### config.mk
export PLATFORM = ihp-sg13g2
export DESIGN_NAME = seg7_pattern_encoder
export DESIGN_NICKNAME = d
export VERILOG_FILES = /design/src/rtl/seg7_pattern_encoder.sv
export SDC_FILE = /design/constraint.sdc
export NUM_CORES = 1
export LEC_CHECK = 0
export BUFFER_PORTS_ARGS = -buffer_cell sg13g2_buf_2
export CAP_MARGIN = 20
export CORE_MARGIN = 20
export CORE_UTILIZATION = 45
export DETAILED_ROUTE_END_ITERATION = 8
export PLACE_DENSITY = 0.65
export SYNTH_ARGS = -nofsm -noshare
export SYNTH_HDL_FRONTEND = slang
export SYNTH_SLANG_ARGS = --single-unit
export TNS_END_PERCENT = 30
### constraint.sdc
create_clock -name clk -period 1.7 [get_ports clk]
set_clock_uncertainty 0.05 [all_clocks]
set_input_delay 0 -clock clk [delete_from_list [all_inputs] [get_ports clk]]
set_output_delay 0 -clock clk [all_outputs]
set_load 0.01 [all_outputs]
### src/rtl/seg7_pattern_encoder.sv
// Active-low seven-segment pattern to hex encoder: synchronises and debounces the
// segment lines, classifies each newly stable pattern and offers legal digits over valid/ready.
module seg7_pattern_encoder #(
    parameter int unsigned STABLE_CYCLES = 4
) (
    input  logic       clk,
    input  logic       rst,
    input  logic [6:0] segments,
    output logic [3:0] number,
    output logic       out_valid,
    input  logic       out_ready,
    output logic       err,
    output logic       blank,
    output logic       overrun
);

    localparam int unsigned CW        = $clog2(STABLE_CYCLES + 1);
    localparam logic [6:0]  PAT_BLANK = 7'h7F;

    typedef enum logic {EMPTY, FULL} state_t;

    logic [6:0]    s1_q, s2_q, last_q, acc_pat_q;
    logic [CW-1:0] cnt_q, cnt_d;
    logic          acc_q, acc_d;
    logic          hit;
    logic [3:0]    code;
    logic          legal;

    state_t        state_q;
    logic [3:0]    number_q;
    logic          valid_q, err_q, blank_q, overrun_q;

    // acc_d fires only on the edge the counter first reaches STABLE_CYCLES
    always_comb begin
        cnt_d = cnt_q;
        acc_d = 1'b0;
        if (s1_q != s2_q) begin
            cnt_d = '0;
        end else if (cnt_q != CW'(STABLE_CYCLES)) begin
            cnt_d = cnt_q + CW'(1);
            acc_d = (cnt_q == CW'(STABLE_CYCLES - 1)) && (s2_q != last_q);
        end
    end

    always_ff @(posedge clk or posedge rst) begin
        if (rst) begin
            s1_q      <= PAT_BLANK;
            s2_q      <= PAT_BLANK;
            cnt_q     <= '0;
            acc_q     <= 1'b0;
            acc_pat_q <= PAT_BLANK;
            last_q    <= PAT_BLANK;
        end else begin
            s1_q  <= segments;
            s2_q  <= s1_q;
            cnt_q <= cnt_d;
            acc_q <= acc_d;
            if (acc_d) begin
                acc_pat_q <= s2_q;
                last_q    <= s2_q;
            end
        end
    end

    always_comb begin
        hit  = 1'b1;
        code = '0;
        case (acc_pat_q)
            7'h40: code = 4'h0;
            7'h79: code = 4'h1;
            7'h24: code = 4'h2;
            7'h30: code = 4'h3;
            7'h19: code = 4'h4;
            7'h12: code = 4'h5;
            7'h02: code = 4'h6;
            7'h78: code = 4'h7;
            7'h00: code = 4'h8;
            7'h10: code = 4'h9;
            7'h08: code = 4'hA;
            7'h03: code = 4'hB;
            7'h46: code = 4'hC;
            7'h21: code = 4'hD;
            7'h06: code = 4'hE;
            7'h0E: code = 4'hF;
            default: hit = 1'b0;
        endcase
    end

    assign legal = acc_q && hit;

    always_ff @(posedge clk or posedge rst) begin
        if (rst) begin
            state_q   <= EMPTY;
            number_q  <= '0;
            valid_q   <= 1'b0;
            err_q     <= 1'b0;
            blank_q   <= 1'b1;
            overrun_q <= 1'b0;
        end else begin
            err_q <= acc_q && !hit && (acc_pat_q != PAT_BLANK);
            if (acc_q) begin
                blank_q <= (acc_pat_q == PAT_BLANK);
            end
            case (state_q)
                EMPTY: begin
                    if (legal) begin
                        state_q  <= FULL;
                        valid_q  <= 1'b1;
                        number_q <= code;
                    end
                end
                FULL: begin
                    // a simultaneous consume and reload is not an overrun
                    if (legal) begin
                        number_q <= code;
                        if (!out_ready) begin
                            overrun_q <= 1'b1;
                        end
                    end else if (out_ready) begin
                        state_q <= EMPTY;
                        valid_q <= 1'b0;
                    end
                end
                default: begin
                    state_q <= EMPTY;
                    valid_q <= 1'b0;
                end
            endcase
        end
    end

    assign number    = number_q;
    assign out_valid = valid_q;
    assign err       = err_q;
    assign blank     = blank_q;
    assign overrun   = overrun_q;

endmodule
==> results.toml <==
[outcome]
outcome = "completed"

[grt]
overflow = 0
grt_max_degree = 9
grt_pass1_vias = 1290
grt_pass1_wl_mm = 7.83
grtUsageTotal_pct = 4.62
antenna_found_initial = 0

[yosys]
yosys.area.top_type_share_pct = 54.5
yosysTopAreaCell = "dfrbpq_1"
synth.cell_area_sq_um = 3060
avgSynthCellArea_sq_um = 18.4
synth_seq_area_share_pct = 54.5
synth_cells = 166
yosys-top-cells-area = "dfrbpq_1 54%, mux2_1 5.3%, xnor2_1 5.2%"
synth_cell_type_count = 28
ys_ff_latch = 34
synth_warnings = 1
synthFlopType = "dfrbpq_1"
synth_nets = 176

[sta]
slew_headroom_pct = 83.1
rsz0062_at_grt = "no"
finalSetupTns_ps = 0
finalHoldViolations = 0
fin_ws_ps = 212
timing.final.crit_share_pct = 87.5
period_minus_slack_ps = 1490
clock.fmax_mhz = 672
setup_viol = 0
worst_slew_pin_slew_ps = 425
slew_viol_final = 0
drv_fanout = 0

[die]
die-area_sq_um = 15000
coreArea_sq_um = 6520
die_h_um = 122
core.rowCount = 21
start_util_pct = 47.0
die_x_um = 122
ios = 18
num_tap_cells = 0

[cts]
clk_path_buf_depth = 2
cts_tree = "built"
path_clk_slew_ps = 40
htree_levels = 3
root_buffer = "buf_4"
tritoncts.num_buffers = 9
clock_latency_ps = 220
clock-sinks = 34

[finish]
nNetsFinal = 219
layoutNonFillerInstCount = 213
nFillCells = 357
multi_input_area_sq_um = 1180
diodes = 0
drive_gt1_share_pct = 14.6
ff_latch_area_sq_um = 1670
area_growth_pct = 14.7

[flow_run]
maxCapViolations = 0

[detailed_routing]
drt_iter0_markers = 73
wl_per_cell_um = 21.9
drc = 0
viasPerCell = 5.93
drt_first_pass_iters = 4
wl_mm = 4.67
ant_nets = 0
vias = 1264

[power_and_ir_drop]
p_total_mw = 1.53
p_int_mw = 1.31
leakage_nw = 208
switching_share_pct = 14.0
switching_power_uw = 213
power_frac_clock_pct = 25.6
pwr-share-comb_pct = 3.0
p_per_area_nw_per_um2 = 435
seq_power_share_pct = 71.5
ir_drop_v = 0.00349

[placement]
hpwl_mm = 3.57
dp_slack_ps = 165
place.gp.congestion = 0.494
placement.io_buffers = 17
place_inst = 189

[worst_setup_path]
crit_buf_inv = 1
crit_family = "compound AO/OA/AOI/OAI gates"
arrival_ps = 1540
worst_path_max_delay_cell = "o21ai_1"
reg2regPathDepth = 5
cp.required_ps = 1750
startpoint_type = "flip-flop"
path_class = "reg2reg"
endpoint_kind = "flip-flop"
cp_cell_sequence = "buf_1 -> xnor2_1 -> nand4_1 -> o21ai_1 -> mux2_1"
cp.depth = 5
max_stage_delay_ps = 370
critical_path.max_fanout = 8
rrSetupSlack_ps = 210

[worst_hold_path]
hp-class = "in2async"
-- sequential cells by signal (all words and copies together) (netlist names) --
register   flops
cnt_q          3
err            1
acc_pat_q      7
blank          1
overrun        1
s1_q           7
s2_q           7
number         4
acc_q          1
state_q        1
out_valid      1
-- timing repair --
| action | in CTS | in global routing |
|---|---|---|
| hold endpoints to repair | 10 | 0 |
| endpoints found under the setup margin | 0 | 1 |
| setup buffers | 0 | 1 |
| hold buffers | 8 | 0 |
| resized for setup | 0 | 0 |
-- per-stage QoR --
step / util (%) / cell area, sq um / hold slack (ps)
after floorplan: - / 3060 / 0.838
after global placement: 49.2 / 3210 / 58.8
after detailed placement: 49.2 / 3210 / 60.7
after CTS: 53.7 / 3500 / 15.4
after global routing: 53.9 / 3510 / 17.7
final: 53.9 / 3510 / 18.3
-- power by group through the flow --
| stage | registers (mW) | logic, mW | clock network [mW] |
|---|---|---|---|
| 6_report | 1.09 | 0.0451 | 0.390 |
| 4_1_cts | 1.09 | 0.0457 | 0.401 |
| 3_5_place_dp | 1.10 | 0.0343 | 0 |
| 3_3_place_gp | 1.10 | 0.0337 | 0 |
| 5_1_grt | 1.09 | 0.0499 | 0.438 |
| 2_1_floorplan | 1.10 | 0.0208 | 0 |
-- worst paths after layout --
path / to / start
worst max-delay path: acc_pat_q[3] / acc_pat_q[4]
worst min-delay path: s2_q[1] / rst
worst max register to register: acc_pat_q[3] / acc_pat_q[4]
worst min register to register: s2_q[3] / s1_q[3]
max in group asynchronous: cnt_q[2] / rst
min in group clk: s2_q[3] / s1_q[3]
-- cell families (layout without fill, tap and decap cells) --
logic type	after synthesis	after routing	share of synthesized area [%]
flops	34	34	54.5
simple gates	59	59	18.3
buf+inv	27	74	7.12
mux	10	10	5.99
xor+xnor	17	17	8.07
compound gates	19	19	6.05
-- area by class of cell --
type,count,area share [%]
Timing Repair Buffer,42,11.7
Clock buffer,9,3.72
Inverter,17,2.64
Clock inverter,6,0.931
Multi-Input combinational cell,105,33.5
Sequential cell,34,47.5
-- cell usage after synthesis (all sizes together), types with 4 or more instances --
| cell type | n |
|---|---|
| nand3 | 4 |
| mux2 | 10 |
| nor3 | 7 |
| or2 | 5 |
| nor2 | 6 |
| a22oi | 4 |
| a21oi | 6 |
| nand2 | 10 |
| xor2 | 6 |
| o21ai | 8 |
| xnor2 | 11 |
| buf | 10 |
| nand4 | 6 |
| inv | 17 |
| nor4 | 8 |
| dfrbpq | 34 |
| and2 | 4 |
-- routing by layer --
layer | wire (um) | track usage [%] | vias up
Metal1 | - | - | 680
Metal2 | 2770 | 13.0 | 551
Metal3 | 1780 | 6.37 | 33
Metal4 | 121 | 0 | 0
Metal5 | 0 | 0 | -
-- cells in the final DEF, fill, tap and decap left out, types with 8 or more instances in the layout --
master / netlist / final
inv_1: 17 / 23
buf_1: 1 / 15
buf_4: 4 / 9
buf_2: 4 / 19
dfrbpq_1: 34 / 34
dlygate4sd3_1: 0 / 8
mux2_1: 9 / 9
nand2_1: 9 / 9
xnor2_1: 11 / 11
o21ai_1: 8 / 8
nor4_1: 8 / 8
(Power assumes the default switching activity.)
